Note: the PDK is modified. The flow below ran on IHP SG13G2 with a modified .lib file, in which the cells' delays, pin capacitances and power were randomly rescaled. The results are therefore not those of the original IHP SG13G2. The other PDK files (.lef, .gds, wire RC) are unchanged.

$ cat config.mk
export PLATFORM = ihp-sg13g2
export DESIGN_NAME = shot_scoring_engine
export DESIGN_NICKNAME = d
export VERILOG_FILES = /design/src/rtl/shot_scoring_engine.sv
export SDC_FILE = /design/constraint.sdc
export NUM_CORES = 1
export LEC_CHECK = 0
export ABC_AREA = 1
export BUFFER_PORTS_ARGS = -buffer_cell sg13g2_buf_2
export CAP_MARGIN = 5
export CORE_UTILIZATION = 59
export CTS_BUF_LIST = sg13g2_buf_16
export DETAILED_ROUTE_END_ITERATION = 12
export GPL_ROUTABILITY_DRIVEN = 0
export LIB_FILES = /design/modified/sg13g2_stdcell_typ_1p20V_25C.lib
export PLACE_DENSITY = 0.9
export SLEW_MARGIN = 25
export SYNTH_ARGS = -nofsm -noshare
export SYNTH_HDL_FRONTEND = slang
export SYNTH_SLANG_ARGS = --single-unit
$ cat constraint.sdc
create_clock -name clock -period 2.07 [get_ports clock]
set_input_delay 0 -clock clock [delete_from_list [all_inputs] [get_ports clock]]
set_output_delay 0 -clock clock [all_outputs]
set_load 0.01 [all_outputs]
$ cat src/rtl/shot_scoring_engine.sv
// Battleship shot scorer: validates a shot, then walks footprint plus ring over the ship map.
// Optional repeat-shot hit history is enabled by defining REPEAT_SHOT_FILTER_EN.
module shot_scoring_engine #(
  parameter int GRID       = 10,
  parameter int COORD_W    = 4,
  parameter int BIG_RADIUS = 1,
  parameter int BIG_BOMBS  = 2,
  parameter int SHIP_W     = 5,
  localparam int CNT_W = $clog2((2*BIG_RADIUS+1)**2+1),
  localparam int BL_W  = $clog2(BIG_BOMBS+1)
) (
  input  logic               clock,
  input  logic               reset_L,
  input  logic               newGame,
  input  logic               scoreThis,
  input  logic [COORD_W-1:0] X,
  input  logic [COORD_W-1:0] Y,
  input  logic               big,
  output logic               busy,
  output logic               done,
  output logic               somethingWrong,
  output logic               isHit,
  output logic               isNearMiss,
  output logic               isMiss,
  output logic [SHIP_W-1:0]  biggestShip,
  output logic [CNT_W-1:0]   numHit,
  output logic [BL_W-1:0]    bigLeft,
  output logic [COORD_W-1:0] mapX,
  output logic [COORD_W-1:0] mapY,
  input  logic [SHIP_W-1:0]  mapShip
);

  localparam int SW = COORD_W + 2;
  localparam logic signed [SW-1:0] ONE = SW'(1);
  localparam logic signed [SW-1:0] GS  = SW'(GRID);
  localparam logic [COORD_W-1:0]   GX  = COORD_W'(GRID);
  localparam logic [BL_W-1:0]      BLR = BL_W'(BIG_BOMBS);

  typedef enum logic [1:0] {IDLE, CHECK, SCAN, FIN} state_t;

  state_t state;
  logic [COORD_W-1:0] xl, yl;
  logic bl, wrong, near;
  logic signed [SW-1:0] dx, dy, lim, lim_c;
  logic signed [SW-1:0] cx, cy, ax, ay;
  logic [SHIP_W-1:0] acc, ship_ok;
  logic [CNT_W-1:0] cnt;
  logic bad, in_rng, foot, ring, hit, near_c, seen;

`ifdef REPEAT_SHOT_FILTER_EN
  localparam int HW = $clog2(GRID*GRID);
  logic [GRID*GRID-1:0] hist;
  logic [HW-1:0] idx;
  assign idx  = HW'(32'(cy - ONE) * GRID + 32'(cx - ONE));
  assign seen = in_rng && hist[idx];
`else
  assign seen = 1'b0;
`endif

  function automatic logic [SHIP_W-1:0] top_bit(input logic [SHIP_W-1:0] a);
    logic [SHIP_W-1:0] r;
    r = '0;
    for (int i = 0; i < SHIP_W; i++)
      if (a[i]) begin
        r = '0;
        r[i] = 1'b1;
      end
    return r;
  endfunction

  assign bad = (xl < COORD_W'(1)) || (xl > GX) ||
               (yl < COORD_W'(1)) || (yl > GX) ||
               (bl && bigLeft == '0);
  assign lim_c = bl ? SW'(BIG_RADIUS + 1) : ONE;

  // Offsets span -lim..lim; lim-1 is the footprint radius.
  assign cx = $signed({2'b00, xl}) + dx;
  assign cy = $signed({2'b00, yl}) + dy;
  assign ax = dx[SW-1] ? -dx : dx;
  assign ay = dy[SW-1] ? -dy : dy;
  assign in_rng  = (cx >= ONE) && (cx <= GS) && (cy >= ONE) && (cy <= GS);
  assign ship_ok = in_rng ? mapShip : '0;
  assign foot    = (ax < lim) && (ay < lim);
  assign ring    = (ax == lim) ^ (ay == lim);
  assign hit     = (state == SCAN) && foot && (|ship_ok) && !seen;
  assign near_c  = (state == SCAN) && ring && (|ship_ok);

  assign mapX = (state == SCAN) ? cx[COORD_W-1:0] : '0;
  assign mapY = (state == SCAN) ? cy[COORD_W-1:0] : '0;

  always_ff @(posedge clock or negedge reset_L) begin
    if (!reset_L) begin
      state <= IDLE;
      xl <= '0; yl <= '0; bl <= 1'b0;
      wrong <= 1'b0; near <= 1'b0;
      dx <= '0; dy <= '0; lim <= '0;
      acc <= '0; cnt <= '0;
      busy <= 1'b0; done <= 1'b0;
      somethingWrong <= 1'b0; isHit <= 1'b0;
      isNearMiss <= 1'b0; isMiss <= 1'b0;
      biggestShip <= '0; numHit <= '0;
      bigLeft <= BLR;
`ifdef REPEAT_SHOT_FILTER_EN
      hist <= '0;
`endif
    end else if (newGame) begin
      state <= IDLE;
      busy <= 1'b0; done <= 1'b0;
      somethingWrong <= 1'b0; isHit <= 1'b0;
      isNearMiss <= 1'b0; isMiss <= 1'b0;
      biggestShip <= '0; numHit <= '0;
      bigLeft <= BLR;
`ifdef REPEAT_SHOT_FILTER_EN
      hist <= '0;
`endif
    end else begin
      done <= 1'b0;
      unique case (state)
        IDLE: if (scoreThis) begin
          xl <= X; yl <= Y; bl <= big;
          busy <= 1'b1;
          somethingWrong <= 1'b0; isHit <= 1'b0;
          isNearMiss <= 1'b0; isMiss <= 1'b0;
          biggestShip <= '0; numHit <= '0;
          state <= CHECK;
        end
        CHECK: begin
          wrong <= bad;
          acc <= '0; cnt <= '0; near <= 1'b0;
          lim <= lim_c; dx <= -lim_c; dy <= -lim_c;
          if (bad) state <= FIN;
          else begin
            if (bl) bigLeft <= bigLeft - BL_W'(1);
            state <= SCAN;
          end
        end
        SCAN: begin
          if (hit) begin
            cnt <= cnt + CNT_W'(1);
            acc <= acc | ship_ok;
`ifdef REPEAT_SHOT_FILTER_EN
            hist[idx] <= 1'b1;
`endif
          end
          if (near_c) near <= 1'b1;
          if (dx == lim) begin
            dx <= -lim;
            if (dy == lim) state <= FIN;
            else dy <= dy + ONE;
          end else dx <= dx + ONE;
        end
        FIN: begin
          done <= 1'b1; busy <= 1'b0;
          somethingWrong <= wrong;
          if (!wrong) begin
            isHit <= (cnt != '0);
            isMiss <= (cnt == '0);
            isNearMiss <= near && (cnt == '0);
            biggestShip <= top_bit(acc);
            numHit <= cnt;
          end
          state <= IDLE;
        end
        default: state <= IDLE;
      endcase
    end
  end

endmodule
$ cat ihp-sg13g2_excerpts/config.mk
# Some lines of ihp-sg13g2/config.mk
# A value set with ?= is a default, which the design's own settings replace.
export DONT_USE_CELLS += \
sg13g2_lgcp_1 \
sg13g2_sighold \
sg13g2_slgcp_1 \
sg13g2_dfrbp_2
export CORE_MARGIN ?= 17.5
export PLACE_DENSITY ?= 0.65
export MIN_ROUTING_LAYER    ?= Metal2
export MAX_ROUTING_LAYER    ?= Metal5
$ cat ihp-sg13g2_excerpts/tech.lef
# Some lines of ihp-sg13g2/lef/sg13g2_tech.lef
LAYER Metal1
  TYPE ROUTING ;
  DIRECTION HORIZONTAL ;
  PITCH 0.42 ;
  WIDTH 0.16 ;
END Metal1
LAYER Metal2
  TYPE ROUTING ;
  DIRECTION VERTICAL ;
  PITCH 0.48 ;
  WIDTH 0.20 ;
END Metal2
LAYER Metal3
  TYPE ROUTING ;
  DIRECTION HORIZONTAL ;
  PITCH 0.42 ;
  WIDTH 0.20 ;
END Metal3
LAYER Metal4
  TYPE ROUTING ;
  DIRECTION VERTICAL ;
  PITCH 0.48 ;
  WIDTH 0.20 ;
END Metal4
LAYER Metal5
  TYPE ROUTING ;
  DIRECTION HORIZONTAL ;
  PITCH 0.42 ;
  WIDTH 0.20 ;
END Metal5
# Some lines of ihp-sg13g2/lef/sg13g2_stdcell.lef
SITE CoreSite
  CLASS CORE ;
  SIZE 0.48 BY 3.78 ;
END CoreSite
$ cat ihp-sg13g2_excerpts/setRC.tcl
# Some lines of ihp-sg13g2/setRC.tcl
# kohm/um and pF/um, for estimates until the routed wires are extracted.
set_layer_rc -layer Metal2 -resistance 2.53519E-03 -capacitance 1.69121E-04
set_layer_rc -layer Metal3 -resistance 1.54329E-03 -capacitance 1.82832E-04
set_layer_rc -layer Metal4 -resistance 6.31424E-04 -capacitance 1.66454E-04
set_layer_rc -layer Metal5 -resistance 6.84051E-04 -capacitance 8.57431E-05
set_wire_rc -signal -resistance 2.07259E-03 -capacitance 1.73072E-04
set_wire_rc -clock -resistance 2.48603E-03 -capacitance 1.44812E-04
$ cat ihp-sg13g2_excerpts/modified/cells.lib
/* Modified .lib (not the original IHP SG13G2 values) */
/* An excerpt, not the whole library; the values are the modified ones that the flow read. Cells:
   for some kinds of gate, the type with the most total area after synthesis (run 1). Some cells of
   the worst setup path after layout (run 1) are included. Some of that path's arcs have their delay
   table, with only the index points near the path's slews and loads. Further tables are examples,
   with their first few index points only. Other cells, attributes and tables are omitted. */
/* /design/modified/sg13g2_stdcell_typ_1p20V_25C.lib (modified) */
library (sg13g2_stdcell_typ_1p20V_25C) {
  delay_model : table_lookup;
  capacitive_load_unit (1,pf);
  leakage_power_unit : "1pW";
  time_unit : "1ns";
  voltage_unit : "1V";
  input_threshold_pct_fall : 50;
  input_threshold_pct_rise : 50;
  nom_voltage : 1.2;
  output_threshold_pct_fall : 50;
  output_threshold_pct_rise : 50;
  slew_lower_threshold_pct_fall : 20;
  slew_lower_threshold_pct_rise : 20;
  slew_upper_threshold_pct_fall : 80;
  slew_upper_threshold_pct_rise : 80;
  power_lut_template (POWER_7x7ds1) {
    variable_1 : input_transition_time;
    variable_2 : total_output_net_capacitance;
  }
  lu_table_template (TIMING_DELAY_7x7ds1) {
    variable_1 : input_net_transition;
    variable_2 : total_output_net_capacitance;
  }
  power_lut_template (passive_POWER_7x1ds1) {
    variable_1 : input_transition_time;
  }
  cell (sg13g2_a21o_1) {
    area : 12.7008;
    cell_leakage_power : 113.973;
    pin (X) {
      direction : "output";
      function : "((A1*A2)+B1)";
      max_capacitance : 0.3;
      timing () {
        related_pin : "A1";
        timing_sense : positive_unate;
        timing_type : combinational;
        cell_rise (TIMING_DELAY_7x7ds1) {
          index_1 ("0.0186, 0.0966");
          index_2 ("0.001, 0.0234");
          values ( \
            "0.100961, 0.189325", \
            "0.145804, 0.234324" \
          );
        }
      }
    }
    pin (A1) {
      direction : "input";
      capacitance : 0.00244582;
    }
    pin (A2) {
      direction : "input";
      capacitance : 0.00252661;
    }
    pin (B1) {
      direction : "input";
      capacitance : 0.00236847;
    }
  }
  cell (sg13g2_and2_1) {
    area : 9.072;
    cell_leakage_power : 94.9509;
    pin (X) {
      direction : "output";
      function : "(A*B)";
      max_capacitance : 0.3;
      timing () {
        related_pin : "A";
        timing_sense : positive_unate;
        timing_type : combinational;
        cell_rise (TIMING_DELAY_7x7ds1) {
          index_1 ("0.0186, 0.0966");
          index_2 ("0.001, 0.0234");
          values ( \
            "0.0649715, 0.13238", \
            "0.0965175, 0.16488" \
          );
        }
      }
    }
    pin (A) {
      direction : "input";
      capacitance : 0.00249171;
    }
    pin (B) {
      direction : "input";
      capacitance : 0.0024854;
    }
  }
  cell (sg13g2_buf_2) {
    area : 9.072;
    pin (X) {
      direction : "output";
      function : "A";
      max_capacitance : 0.6;
      timing () {
        related_pin : "A";
        timing_sense : positive_unate;
        timing_type : combinational;
        cell_rise (TIMING_DELAY_7x7ds1) {
          index_1 ("0.0186, 0.0966, 0.174");
          index_2 ("0.001, 0.0468, 0.078");
          values ( \
            "0.0644785, 0.145132, 0.195462", \
            "0.107535, 0.189431, 0.239706", \
            "0.135393, 0.218993, 0.269345" \
          );
        }
      }
    }
    pin (A) {
      direction : "input";
      capacitance : 0.00290738;
    }
  }
  cell (sg13g2_buf_8) {
    area : 23.5872;
    cell_leakage_power : 318.637;
    pin (X) {
      direction : "output";
      function : "A";
      max_capacitance : 2.4;
    }
    pin (A) {
      direction : "input";
      capacitance : 0.00950802;
    }
  }
  cell (sg13g2_dfrbpq_1) {
    area : 48.9888;
    cell_leakage_power : 209.312;
    pin (Q) {
      direction : "output";
      function : "IQ";
      max_capacitance : 0.3;
      timing () {
        related_pin : "CLK";
        timing_sense : non_unate;
        timing_type : rising_edge;
        cell_rise (TIMING_DELAY_7x7ds1) {
          index_1 ("0.0186, 0.0966");
          index_2 ("0.001, 0.0234, 0.039");
          values ( \
            "0.167254, 0.237065, 0.283413", \
            "0.207455, 0.277881, 0.324353" \
          );
        }
      }
    }
    pin (CLK) {
      direction : "input";
      capacitance : 0.00268659;
      internal_power () {
        rise_power (passive_POWER_7x1ds1) {
          index_1 ("0.0186, 0.0966");
          values ( \
            "0.0079537, 0.00767556" \
          );
        }
      }
    }
    pin (D) {
      direction : "input";
      capacitance : 0.00137703;
    }
    pin (RESET_B) {
      direction : "input";
      capacitance : 0.00493406;
    }
    ff (IQ,IQN) {
      clear : "RESET_B'";
      clocked_on : "CLK";
      next_state : "D";
    }
  }
  cell (sg13g2_inv_1) {
    area : 5.4432;
    cell_leakage_power : 49.7725;
    pin (Y) {
      direction : "output";
      function : "!(A)";
      max_capacitance : 0.3;
      timing () {
        related_pin : "A";
        timing_sense : negative_unate;
        timing_type : combinational;
        cell_rise (TIMING_DELAY_7x7ds1) {
          index_1 ("0.0186, 0.0966");
          index_2 ("0.001, 0.0234");
          values ( \
            "0.0201534, 0.083199", \
            "0.0390367, 0.124831" \
          );
        }
      }
      internal_power () {
        related_pin : "A";
        rise_power (POWER_7x7ds1) {
          index_1 ("0.0186, 0.0966, 0.174");
          index_2 ("0.001, 0.0234");
          values ( \
            "0.001488, 0.00191348", \
            "0.00148756, 0.00167663", \
            "0.00166737, 0.00162205" \
          );
        }
      }
    }
    pin (A) {
      direction : "input";
      capacitance : 0.00229396;
    }
  }
  cell (sg13g2_mux2_1) {
    area : 18.144;
    cell_leakage_power : 142.877;
    pin (X) {
      direction : "output";
      function : "(!S*A0)+(S*A1)";
      max_capacitance : 0.3;
      timing () {
        related_pin : "A0";
        timing_sense : positive_unate;
        timing_type : combinational;
        cell_rise (TIMING_DELAY_7x7ds1) {
          index_1 ("0.0186, 0.0966");
          index_2 ("0.001, 0.0234, 0.039");
          values ( \
            "0.101091, 0.191455, 0.248255", \
            "0.146533, 0.237323, 0.294246" \
          );
        }
      }
    }
    pin (A0) {
      direction : "input";
      capacitance : 0.00286397;
    }
    pin (A1) {
      direction : "input";
      capacitance : 0.00297115;
    }
    pin (S) {
      direction : "input";
      capacitance : 0.00520182;
    }
  }
  cell (sg13g2_nand2_1) {
    area : 7.2576;
    cell_leakage_power : 67.4338;
    pin (Y) {
      direction : "output";
      function : "!(A*B)";
      max_capacitance : 0.3;
      timing () {
        related_pin : "A";
        timing_sense : negative_unate;
        timing_type : combinational;
        cell_fall (TIMING_DELAY_7x7ds1) {
          index_1 ("0.0186, 0.0966");
          index_2 ("0.001, 0.0234");
          values ( \
            "0.0277374, 0.114211", \
            "0.0486967, 0.152351" \
          );
        }
      }
      internal_power () {
        related_pin : "B";
        rise_power (POWER_7x7ds1) {
          index_1 ("0.0186, 0.0966, 0.174");
          index_2 ("0.001, 0.0234, 0.039");
          values ( \
            "0.00191815, 0.00206323, 0.00203896", \
            "0.00176814, 0.00192937, 0.00193448", \
            "0.00188254, 0.00186873, 0.00190522" \
          );
        }
      }
    }
    pin (A) {
      direction : "input";
      capacitance : 0.00253962;
    }
    pin (B) {
      direction : "input";
      capacitance : 0.00262075;
    }
  }
  cell (sg13g2_nand2b_2) {
    area : 14.5152;
    pin (Y) {
      direction : "output";
      function : "!(!A_N*B)";
      max_capacitance : 0.6;
      timing () {
        related_pin : "B";
        timing_sense : negative_unate;
        timing_type : combinational;
        cell_fall (TIMING_DELAY_7x7ds1) {
          index_1 ("0.0186, 0.0966");
          index_2 ("0.001, 0.0468, 0.078");
          values ( \
            "0.0252968, 0.118768, 0.180153", \
            "0.0446645, 0.156746, 0.218823" \
          );
        }
      }
    }
    pin (A_N) {
      direction : "input";
      capacitance : 0.00193572;
    }
    pin (B) {
      direction : "input";
      capacitance : 0.00494178;
    }
  }
  cell (sg13g2_nand3_1) {
    area : 9.072;
    pin (Y) {
      direction : "output";
      function : "!(A*B*C)";
      max_capacitance : 0.3;
      timing () {
        related_pin : "C";
        timing_sense : negative_unate;
        timing_type : combinational;
        cell_fall (TIMING_DELAY_7x7ds1) {
          index_1 ("0.0186, 0.0966, 0.174");
          index_2 ("0.001, 0.0234");
          values ( \
            "0.052579, 0.177112", \
            "0.0762615, 0.205862", \
            "0.0918979, 0.230168" \
          );
        }
      }
    }
    pin (A) {
      direction : "input";
      capacitance : 0.0025342;
    }
    pin (B) {
      direction : "input";
      capacitance : 0.00264835;
    }
    pin (C) {
      direction : "input";
      capacitance : 0.00262167;
    }
  }
  cell (sg13g2_nor2_1) {
    area : 7.2576;
    cell_leakage_power : 34.8279;
    pin (Y) {
      direction : "output";
      function : "!(A+B)";
      max_capacitance : 0.3;
    }
    pin (A) {
      direction : "input";
      capacitance : 0.00288865;
    }
    pin (B) {
      direction : "input";
      capacitance : 0.00277311;
    }
  }
  cell (sg13g2_nor2_2) {
    area : 10.8864;
    pin (Y) {
      direction : "output";
      function : "!(A+B)";
      max_capacitance : 0.3;
      timing () {
        related_pin : "A";
        timing_sense : negative_unate;
        timing_type : combinational;
        cell_rise (TIMING_DELAY_7x7ds1) {
          index_1 ("0.0186, 0.0966");
          index_2 ("0.001, 0.0234, 0.039");
          values ( \
            "0.0456977, 0.123195, 0.17581", \
            "0.0727646, 0.158802, 0.212339" \
          );
        }
      }
    }
    pin (A) {
      direction : "input";
      capacitance : 0.00551315;
    }
    pin (B) {
      direction : "input";
      capacitance : 0.0053241;
    }
  }
  cell (sg13g2_o21ai_1) {
    area : 9.072;
    cell_leakage_power : 105.111;
    pin (Y) {
      direction : "output";
      function : "!((A1+A2)*B1)";
      max_capacitance : 0.3;
      timing () {
        related_pin : "A1";
        timing_sense : negative_unate;
        timing_type : combinational;
        cell_rise (TIMING_DELAY_7x7ds1) {
          index_1 ("0.0186, 0.0966");
          index_2 ("0.001, 0.0234, 0.039");
          values ( \
            "0.0561469, 0.187847, 0.278027", \
            "0.0800926, 0.215067, 0.305484" \
          );
        }
      }
    }
    pin (A1) {
      direction : "input";
      capacitance : 0.0030344;
    }
    pin (A2) {
      direction : "input";
      capacitance : 0.00300654;
    }
    pin (B1) {
      direction : "input";
      capacitance : 0.00288867;
    }
  }
  cell (sg13g2_xnor2_1) {
    area : 14.5152;
    cell_leakage_power : 99.3312;
    pin (Y) {
      direction : "output";
      function : "!(A^B)";
      max_capacitance : 0.3;
      timing () {
        related_pin : "A";
        timing_sense : non_unate;
        timing_type : combinational;
        cell_rise (TIMING_DELAY_7x7ds1) {
          index_1 ("0.0186, 0.0966");
          index_2 ("0.001, 0.0234");
          values ( \
            "0.0679951, 0.233019", \
            "0.102422, 0.273229" \
          );
        }
      }
    }
    pin (A) {
      direction : "input";
      capacitance : 0.00455365;
    }
    pin (B) {
      direction : "input";
      capacitance : 0.00412153;
    }
  }
}
Results with the modified .lib:
# After elaboration in Yosys (flattened, before gate mapping)
# Cells that the tools add are included.
[classes]
addsub = 10
order_cmp = 10
eq_ne = 16
muxes = 57
bitwise = 3
reduce_logical = 33
[op_table]
columns = ["operator", "count"]
rows = [
  ["$mux W5", 9],
  ["$mux W6", 5],
  ["$eq A6 B6 Y1", 4],
  ["$mux W4", 6],
  ["$pmux W6 S2", 2],
  ["$pmux W5 S2", 2],
  ["$mux W2", 9],
  ["$neg A6 Y6", 3],
  ["$reduce_and A3 Y1", 6],
  ["$pmux W4 S2", 2],
  ["$mux W1", 15],
  ["$add A5 B6 Y6", 2],
  ["$add A6 B2 Y6 const B", 2],
  ["$ge A6 B2 Y1 const B", 2],
  ["$le A6 B5 Y1 const B", 2],
  ["$lt A6 B6 Y1", 2],
  ["$pmux W1 S2", 6],
  ["$logic_and A1 B1 Y1", 10],
  ["$gt A4 B4 Y1 const B", 2],
  ["$lt A4 B1 Y1 const B", 2],
  ["$pmux W2 S4", 1],
  ["$ne A2 B2 Y1 const B", 3],
  ["$ne A3 B2 Y1 const B", 2],
  ["$ne A3 B3 Y1 const B", 2],
  ["other kinds (18)", 28],
]
[totals]
reg_bits = 57
input_bits = 18
output_inout_bits = 25
word_cells = 149

# Logic depth before layout (Yosys ltp)
# Gate-level depths: netlist (run 1).
[logic_depth]
ltp_word = 10
ltp_mapped = 19

# Worst setup path after synthesis (run 1)
# No wires, ideal clock.
[synth_timing]
path_type = "register to register"
startpoint = "register dy[0]"
endpoint = "register cnt[0]"
setup_time_ns = 0.125
t_arrival_ns = 1.340
required_ns = 1.945
slack_ns = 0.605
stages_incl_launch_ff = 19
n_path_buf = 2
cell_sequence = "dfrbpq_1 -> buf_8 -> nand2_2 -> o21ai_1 -> nand2_2 -> nand2_1 -> nand2_2 -> nand2_1 -> nand2b_2 -> nand2_1 -> nand2_2 -> nor2_2 -> nand2_2 -> nand3_1 -> nand3_1 -> buf_8 -> nand2_2 -> nand2_1 -> nand2_1"
[synth_between]
elab_chain_cells = 9
elab_cells_between_ends = 15
classes_between = "add/sub: 2; order compare: 3; eq/ne: 1; mux: 2; reduce/logical: 7"
[synth_lines]
columns = ["item", "line_no", "source"]
rows = [
  ["start, declared", "44", "logic signed [SW-1:0] dx, dy, lim, lim_c;"],
  ["start signal, assigned", "130", "lim <= lim_c; dx <= -lim_c; dy <= -lim_c;"],
  ["start signal, assigned", "149", "else dy <= dy + ONE;"],
  ["$add A5 B6 Y6", "78", "assign cy = $signed({2'b00, yl}) + dy;"],
  ["$ge A6 B2 Y1", "81", "assign in_rng = (cx >= ONE) && (cx <= GS) && (cy >= ONE) && (cy <= GS);"],
  ["$logic_and A1 B1 Y1 (2 in a row)", "81", ""],
  ["$mux W5", "82", "assign ship_ok = in_rng ? mapShip : '0;"],
  ["$reduce_or A5 Y1", "85", "assign hit = (state == SCAN) && foot && (|ship_ok) && !seen;"],
  ["$logic_and A1 B1 Y1 *", "85", ""],
  ["$ne A2 B1 Y1 (no source line) *", "-", ""],
  ["$reduce_and A3 Y1 (no source line) *", "-", ""],
  ["end signal, assigned", "139", "cnt <= cnt + CNT_W'(1);"],
  ["end, declared", "47", "logic [CNT_W-1:0] cnt;"],
]
# Every way passes the cells marked *; elsewhere a longest branch is shown, timed or not.
# A chain may end at the register's enable or synchronous reset.

# Final worst setup path (run 1)
[layout_timing]
startpoint = "register dy[1]"
endpoint = "register acc[4]"
[layout_between]
elab_chain_cells = 9
elab_cells_between_ends = 18
classes_between = "add/sub: 2; order compare: 3; eq/ne: 1; mux: 4; bitwise: 1; reduce/logical: 7"
[layout_lines]
columns = ["item", "line_no", "source"]
rows = [
  ["$add A5 B6 Y6", "78", ""],
  ["$ge A6 B2 Y1", "81", ""],
  ["$logic_and A1 B1 Y1 (2 in a row)", "81", ""],
  ["$mux W5", "82", ""],
  ["$reduce_or A5 Y1", "85", ""],
  ["$logic_and A1 B1 Y1", "85", ""],
  ["$ne A2 B1 Y1 (no source line)", "-", ""],
  ["$reduce_and A3 Y1 (no source line)", "-", ""],
  ["end signal, assigned", "140", "acc <= acc | ship_ok;"],
  ["end, declared", "46", "logic [SHIP_W-1:0] acc, ship_ok;"],
]
# Parallel ways exist; a longest one is shown, timed or not. The select of a mux whose other input is x is not followed.

# Use of the excerpt's cells after synthesis (run 1)
[synth_cell_usage]
columns = ["cell_type", "count", "total_area_um2"]
rows = [
  ["dfrbpq_1", 53, 2596.4],
  ["nand2_1", 124, 899.9],
  ["inv_1", 79, 430.0],
  ["o21ai_1", 42, 381.0],
  ["nand3_1", 38, 344.7],
  ["nor2_1", 29, 210.5],
  ["mux2_1", 9, 163.3],
  ["xnor2_1", 8, 116.1],
  ["a21o_1", 8, 101.6],
  ["buf_8", 2, 47.2],
  ["nand2b_2", 1, 14.5],
  ["nor2_2", 1, 10.9],
  ["and2_1", 1, 9.1],
  ["other types (15)", 62, 622.3],
  ["all cells", 457, 5947.6],
]

# Worst setup path after layout (run 1), arc by arc
# Loads are pin plus wire capacitance. Wire resistance can move a delay away from a plain table lookup.
[layout_path_start]
path_type = "register to register"
launch_clk_at_ns = 0.1922
[layout_path_arcs]
columns = ["cell_type", "arc", "edges", "input_wire_delay_ns", "input_transition_ns", "load_pF", "arc_delay_ns", "out_arrival_ns"]
rows = [
  ["dfrbpq_1", "CLK -> Q", "rise -> rise", 0.0000, 0.0262, 0.0300, 0.2605, 0.4527],
  ["nor2_1", "A -> Y", "rise -> fall", 0.0004, 0.1363, 0.0080, 0.0985, 0.5516],
  ["o21ai_1", "A1 -> Y", "fall -> rise", 0.0001, 0.0642, 0.0178, 0.1705, 0.7222],
  ["nand2_2", "A -> Y", "rise -> fall", 0.0002, 0.1721, 0.0090, 0.0785, 0.8009],
  ["nand2_1", "A -> Y", "fall -> rise", 0.0001, 0.0571, 0.0059, 0.0455, 0.8464],
  ["nand2_2", "A -> Y", "rise -> fall", 0.0000, 0.0426, 0.0127, 0.0565, 0.9030],
  ["nand2_1", "A -> Y", "fall -> rise", 0.0000, 0.0474, 0.0059, 0.0426, 0.9457],
  ["nand2b_2", "B -> Y", "rise -> fall", 0.0000, 0.0422, 0.0037, 0.0370, 0.9827],
  ["nand2_1", "A -> Y", "fall -> rise", 0.0000, 0.0261, 0.0059, 0.0361, 1.0188],
  ["nand2_2", "B -> Y", "rise -> fall", 0.0000, 0.0398, 0.0110, 0.0575, 1.0763],
  ["nor2_2", "A -> Y", "fall -> rise", 0.0002, 0.0420, 0.0286, 0.1513, 1.2278],
  ["o21ai_1", "B1 -> Y", "rise -> fall", 0.0004, 0.1540, 0.0088, 0.0882, 1.3164],
  ["nand3_1", "B -> Y", "fall -> rise", 0.0001, 0.0691, 0.0137, 0.0820, 1.3985],
  ["nand3_1", "C -> Y", "rise -> fall", 0.0002, 0.0714, 0.0223, 0.1900, 1.5887],
  ["nand2_2", "A -> Y", "fall -> rise", 0.0007, 0.2090, 0.0238, 0.1033, 1.6928],
  ["buf_2", "A -> X", "rise -> rise", 0.0001, 0.0841, 0.0243, 0.1420, 1.8348],
  ["nand2_1", "A -> Y", "rise -> fall", 0.0003, 0.0696, 0.0090, 0.0761, 1.9112],
  ["nand2_1", "A -> Y", "fall -> rise", 0.0001, 0.0628, 0.0031, 0.0385, 1.9499],
]
[layout_capture]
t_arrival_ns = 1.9499
required_ns = 2.1409
slack_ns = 0.1910

Results with the modified .lib:
==> impl_metrics.tcl, run 1 <==
set metrics [dict create \
    synth-simple-area-share_pct 32.2 \
    taps 0 \
    slowest_stage "dfrbpq_1" \
    synth_seq_cells 53 \
    first_global_vias 3061 \
    syn2layout_area_growth_pct 14.8 \
    r2r_setup_slack_ps 190 \
    grt_max_degree 9 \
    syn_area_mm2 0.00595 \
    cp_num_buf_inv 1 \
    finish.utilization_pct 69.6 \
    start_util_pct 60.6 \
    synth.distinct_cells 28 \
    gr-total-overflow 0 \
    synth_compound_area_share_pct 9.76 \
    first_pass_iters 4 \
    min_path_cells 2 \
    htreeDepth 3 \
    fanout_violations 0 \
    globalRouteTotalUtil_pct 9.00 \
    synth.area.top_cells "dfrbpq_1 (44%), nand2_1 (15%), inv_1 (7.2%)" \
    synth_fp_nets 475 \
    finalSetupViolations 0 \
    arrival_ps 1950 \
    synthMuxAreaShare_pct 2.75 \
    cts-root-buf "buf_16" \
    boundaryPins 43 \
    grt_pass1_wl_um 18600 \
    finalCriticalPeriod_ps 1880 \
    cts_inserted_buffers 9 \
    cp-end-kind "register" \
    antenna_found_initial 0 \
    metal2_length_um 6460 \
    whs_ps 38.5 \
    wire_per_inst_um 22.2 \
    num_vias 3229 \
    peakVddDrop_v 0.0112 \
    reg2reg_depth 17 \
    ant_nets 0 \
    wirelength_um 11700 \
    p_leak_nw 114 \
    rsz0062_at_grt "false" \
    max_cap_violations 0 \
    vias_per_cell 6.14 \
    status "finished clean" \
    power_mw 3.80 \
    drc 0 \
    yosys.area_share.xor_xnor_pct 2.20 \
    ys_warn_count 1 \
    seq_area_frac_synth_pct 43.7 \
    final_max_slew_viol_count 0 \
    path_delay_family "simple AND/OR/NAND/NOR gates" \
    fmax_mhz 532 \
    postSynthCellCount 457 \
    core_area_mm2 0.00981 \
    metal3_length_um 4340 \
    clock-sinks 53 \
    clk_latency_ps 200 \
    critical_path.most_common_cell "nand2_1" \
    crit_path_max_fanout 7 \
    die_h_um 135 \
    first_iter_violations 365 \
    critPathLaunchType "register" \
    synth_comb_area_leader "simple AND/OR/NAND/NOR gates" \
    fin_skew_ps 3.99 \
    syn_avg_cell_area_um2 13.0 \
    cts.clk_slew.worst_paths_ps 30 \
    yosysTopAreaCell "dfrbpq_1" \
    fin_nets 543 \
    fin_area_mm2 0.00683 \
    critPathMaxStageDelay_ps 260 \
    p_per_area_mw_per_mm2 556 \
    tightest_slew_ps 500 \
    drive_gt1_share_pct 12.7 \
    final_cell_mix "nand2_1 (124), inv_1 (82), dfrbpq_1 (52), buf_2 (43), o21ai_1 (42)" \
    placementRows 26 \
    finalHoldViolCount 0 \
    timing.final.crit_share_pct 90.8 \
    post-dp-hpwl_um 8620 \
    n_antenna_cell 0 \
    worstSetupPathType "register to register" \
    relSlewSlack_pct 80.1 \
    metal4WireLength_um 863 \
    synth_top_area_share_pct 43.7 \
    clockBufferDepth 2 \
    port_buffers 42 \
    path_cells "nor2_1, o21ai_1, nand2_2, nand2_1, nand2_2, nand2_1, nand2b_2, nand2_1, nand2_2, nor2_2, o21ai_1, nand3_1, nand3_1, nand2_2, buf_2, nand2_1, nand2_1" \
    placed_cell_area_mm2 0.00635 \
    required_ps 2140 \
    hold_class "primary input to register" \
    final_common_cell "nand2_1" \
    synth_top_flop_cell "dfrbpq_1" \
    die-area_mm2 0.0183 \
    fin_setup_tns_ps 0 \
    cts_tree "built" \
    crit_cells 17 \
    die_w_um 135 \
]
cells in the mapped netlist, types with 2 or more instances:
cell type / number
o21ai_1: 42
nor2_1: 29
nand4_1: 11
nor3_1: 7
nand3b_1: 2
a21oi_1: 8
buf_8: 2
nand3_1: 38
buf_1: 5
xnor2_1: 8
nand2_1: 124
nand2_2: 9
inv_1: 79
dfrbpq_1: 53
mux2_1: 9
a21o_1: 8
buf_4: 2
nand2b_1: 11
path summary, 6_finish.rpt:
check / from / end
min: Y[1] / yl[1]$_DFFE_PN0P_
min in group asynchronous: reset_L / biggestShip[2]$_DFFE_PN0P_
max reg2reg: dy[1]$_DFFE_PN0P_ / acc[4]$_DFFE_PN0P_
max: dy[1]$_DFFE_PN0P_ / acc[4]$_DFFE_PN0P_
max in group asynchronous: reset_L / dy[2]$_DFFE_PN0P_
min reg2reg: busy$_DFFE_PN0P_ / busy$_DFFE_PN0P_
cell type report:
cell class | count | area, um^2
Fill cell | 475 | 2980
Multi-Input combinational cell | 314 | 2790
Sequential cell | 53 | 2600
Timing Repair Buffer | 66 | 566
Inverter | 81 | 448
Clock buffer | 9 | 408
Clock inverter | 3 | 16.3
per-layer routing:
layer   global-route usage, %  part of all wire (%)  up-vias
Metal5                      0                     0        -
Metal1                      -                     -     1634
Metal3                   12.0                    37      159
Metal4                  0.595                   7.4        0
Metal2                   25.1                    55     1436
cell families after synthesis:
kind of cell / after synthesis
AND/OR/NAND/NOR: 236
AO/OA/AOI/OAI: 60
multiplexers: 9
XOR/XNOR: 9
buffers and inverters: 90
flip-flops: 53
stage by stage:
stage	setup WS (ps)	std cells
finish	191	526
global route	20.7	526
CTS	211	522
detailed placement	247	509
global placement	358	509
floorplan	605	457
repair_timing:
action,in CTS,in global routing
endpoints found under the hold margin,2,0
endpoints found under the setup margin,0,8
resized for setup,0,2
setup buffers,0,4
hold buffers,1,0
registers in the layout, summed over array words and instances, names as in the netlist, 4 cells and up:
signal	count
dx	6
dy	6
acc	5
biggestShip	5
cnt	4
numHit	4
xl	4
yl	4
worst reg2reg max path: stages, from the launching register on:
cell      delay (ps)
dfrbpq_1         260
nor2_1           100
o21ai_1          170
nand2_2           80
nand2_1           50
nand2_2           60
nand2_1           40
nand2b_2          40
nand2_1           40
nand2_2           60
nor2_2           150
o21ai_1           90
nand3_1           80
nand3_1          190
nand2_2          100
buf_2            140
nand2_1           80
nand2_1           40
power by group:
part | internal, mW | switching (mW) | total, mW
clock network | 0.490 | 0.297 | 0.787
registers | 1.28 | 0.193 | 1.47
logic | 0.581 | 0.961 | 1.54
Note: power is estimated with default switching activity, not from simulation.
==> inputs of run 2 (changes only) <==
- HOLD_SLACK_MARGIN: default -> 0.15
Results with the modified .lib:
==> impl_metrics.tcl, run 2 (synthesis results as in run 1) <==
set metrics [dict create \
    hold_class "primary input to register" \
    metal4WireLength_um 937 \
    final_cell_mix "nand2_1 (124), inv_1 (82), dfrbpq_1 (52), buf_2 (43), o21ai_1 (42)" \
    first_iter_violations 281 \
    critPathLaunchType "register" \
    p_per_area_mw_per_mm2 544 \
    fin_skew_ps 4.26 \
    fanout_violations 0 \
    crit_path_max_fanout 7 \
    metal2_length_um 6490 \
    placementRows 26 \
    final_common_cell "nand2_1" \
    fin_nets 554 \
    start_util_pct 60.6 \
    cts.clk_slew.worst_paths_ps 30 \
    whs_ps 172 \
    rsz0062_at_grt "false" \
    syn2layout_area_growth_pct 17.8 \
    boundaryPins 43 \
    dp.cells 509 \
    n_antenna_cell 0 \
    metal3_length_um 4340 \
    clk_latency_ps 200 \
    ant_nets 0 \
    required_ps 2140 \
    first_pass_iters 5 \
    finalSetupViolations 0 \
    tightest_slew_ps 476 \
    taps 0 \
    htreeDepth 3 \
    p_leak_nw 112 \
    max_cap_violations 0 \
    worstSetupPathType "register to register" \
    die_w_um 135 \
    finalCriticalPeriod_ps 1860 \
    fill_cells 458 \
    finalHoldViolCount 0 \
    cts_inserted_buffers 9 \
    post-dp-hpwl_um 8620 \
    cp-end-kind "register" \
    clock-sinks 53 \
    antenna_found_initial 0 \
    cts-root-buf "buf_16" \
    clockBufferDepth 2 \
    finish.utilization_pct 71.4 \
    drive_gt1_share_pct 12.5 \
    first_global_vias 3115 \
    die_h_um 135 \
    fmax_mhz 538 \
    top_regs "dx (6), dy (6)" \
    port_buffers 42 \
    vias_per_cell 6.09 \
    cts_tree "built" \
    relSlewSlack_pct 81.0 \
    gr-total-overflow 0 \
    drc 0 \
    wire_per_inst_um 21.9 \
    stdcell_count 537 \
    grt_max_degree 9 \
    die-area_mm2 0.0183 \
    globalRouteTotalUtil_pct 9.11 \
    peakVddDrop_v 0.00750 \
    wirelength_um 11800 \
    power_mw 3.81 \
    seqCellArea_mm2 0.00260 \
    status "finished clean" \
    multiInputGateArea_mm2 0.00279 \
    final_max_slew_viol_count 0 \
    timing.final.crit_share_pct 89.8 \
    core_area_mm2 0.00981 \
    num_vias 3271 \
    fin_setup_tns_ps 0 \
    arrival_ps 1930 \
    grt_pass1_wl_um 18900 \
]
run 2: critical path, stage by stage, from the launching register on:
cell      delay [ps]
dfrbpq_1         260
nor2_1           100
o21ai_1          170
nand2_2           80
nand2_1           40
nand2_2           60
nand2_1           40
nand2b_2          40
nand2_1           40
nand2_2           60
nor2_2           150
o21ai_1           90
nand3_1           80
nand3_1          190
nand2_2          100
buf_2            140
nand2_1           70
nand2_1           40
run 2: per-stage QoR:
stage | cell area, um^2 | worst slack [ps]
6_report | 7010 | 212
5_1_grt | 7010 | 21.0
4_1_cts | 6970 | 211
3_5_place_dp | 6350 | 247
3_3_place_gp | 6350 | 358
2_1_floorplan | 5950 | 605
run 2: final cells by class:
type,instances,area share [%]
clock buffers,9,5.83
clock inverters,3,0.233
inverters,81,6.40
multi-input cells,314,39.8
flip-flops and latches,53,37.1
repair buffers,77,10.6
run 2: repair_timing:
item                       CTS  global route
hold endpoints to repair    15             0
setup endpoints to repair    0             8
setup buffers                0             4
gates resized for setup      0             2
hold buffers                12             0
run 2: power breakdown:
group / switching, mW / total (mW) / internal (mW)
registers: 0.195 / 1.47 / 1.28
logic: 0.964 / 1.55 / 0.589
clock network: 0.299 / 0.789 / 0.490
total: 1.46 / 3.81 / 2.35
run 2: routing by layer:
| metal | global-route usage, % | part of all wire (%) |
|---|---|---|
| Metal3 | 12.2 | 37 |
| Metal5 | 0 | 0.025 |
| Metal4 | 0.595 | 8.0 |
| Metal2 | 25.3 | 55 |
run 2: final timing paths:
check | from | end | slack [ps] | depth (start not counted)
min in group asynchronous | reset_L | biggestShip[2]$_DFFE_PN0P_ | 490 | 2
max in group asynchronous | reset_L | dy[2]$_DFFE_PN0P_ | 960 | 4
hold reg to reg | busy$_DFFE_PN0P_ | busy$_DFFE_PN0P_ | 290 | 2
setup / recovery | dy[1]$_DFFE_PN0P_ | acc[4]$_DFFE_PN0P_ | 210 | 17
hold / removal | mapShip[2] | acc[2]$_DFFE_PN0P_ | 170 | 7
setup reg to reg | dy[1]$_DFFE_PN0P_ | acc[4]$_DFFE_PN0P_ | 210 | 17
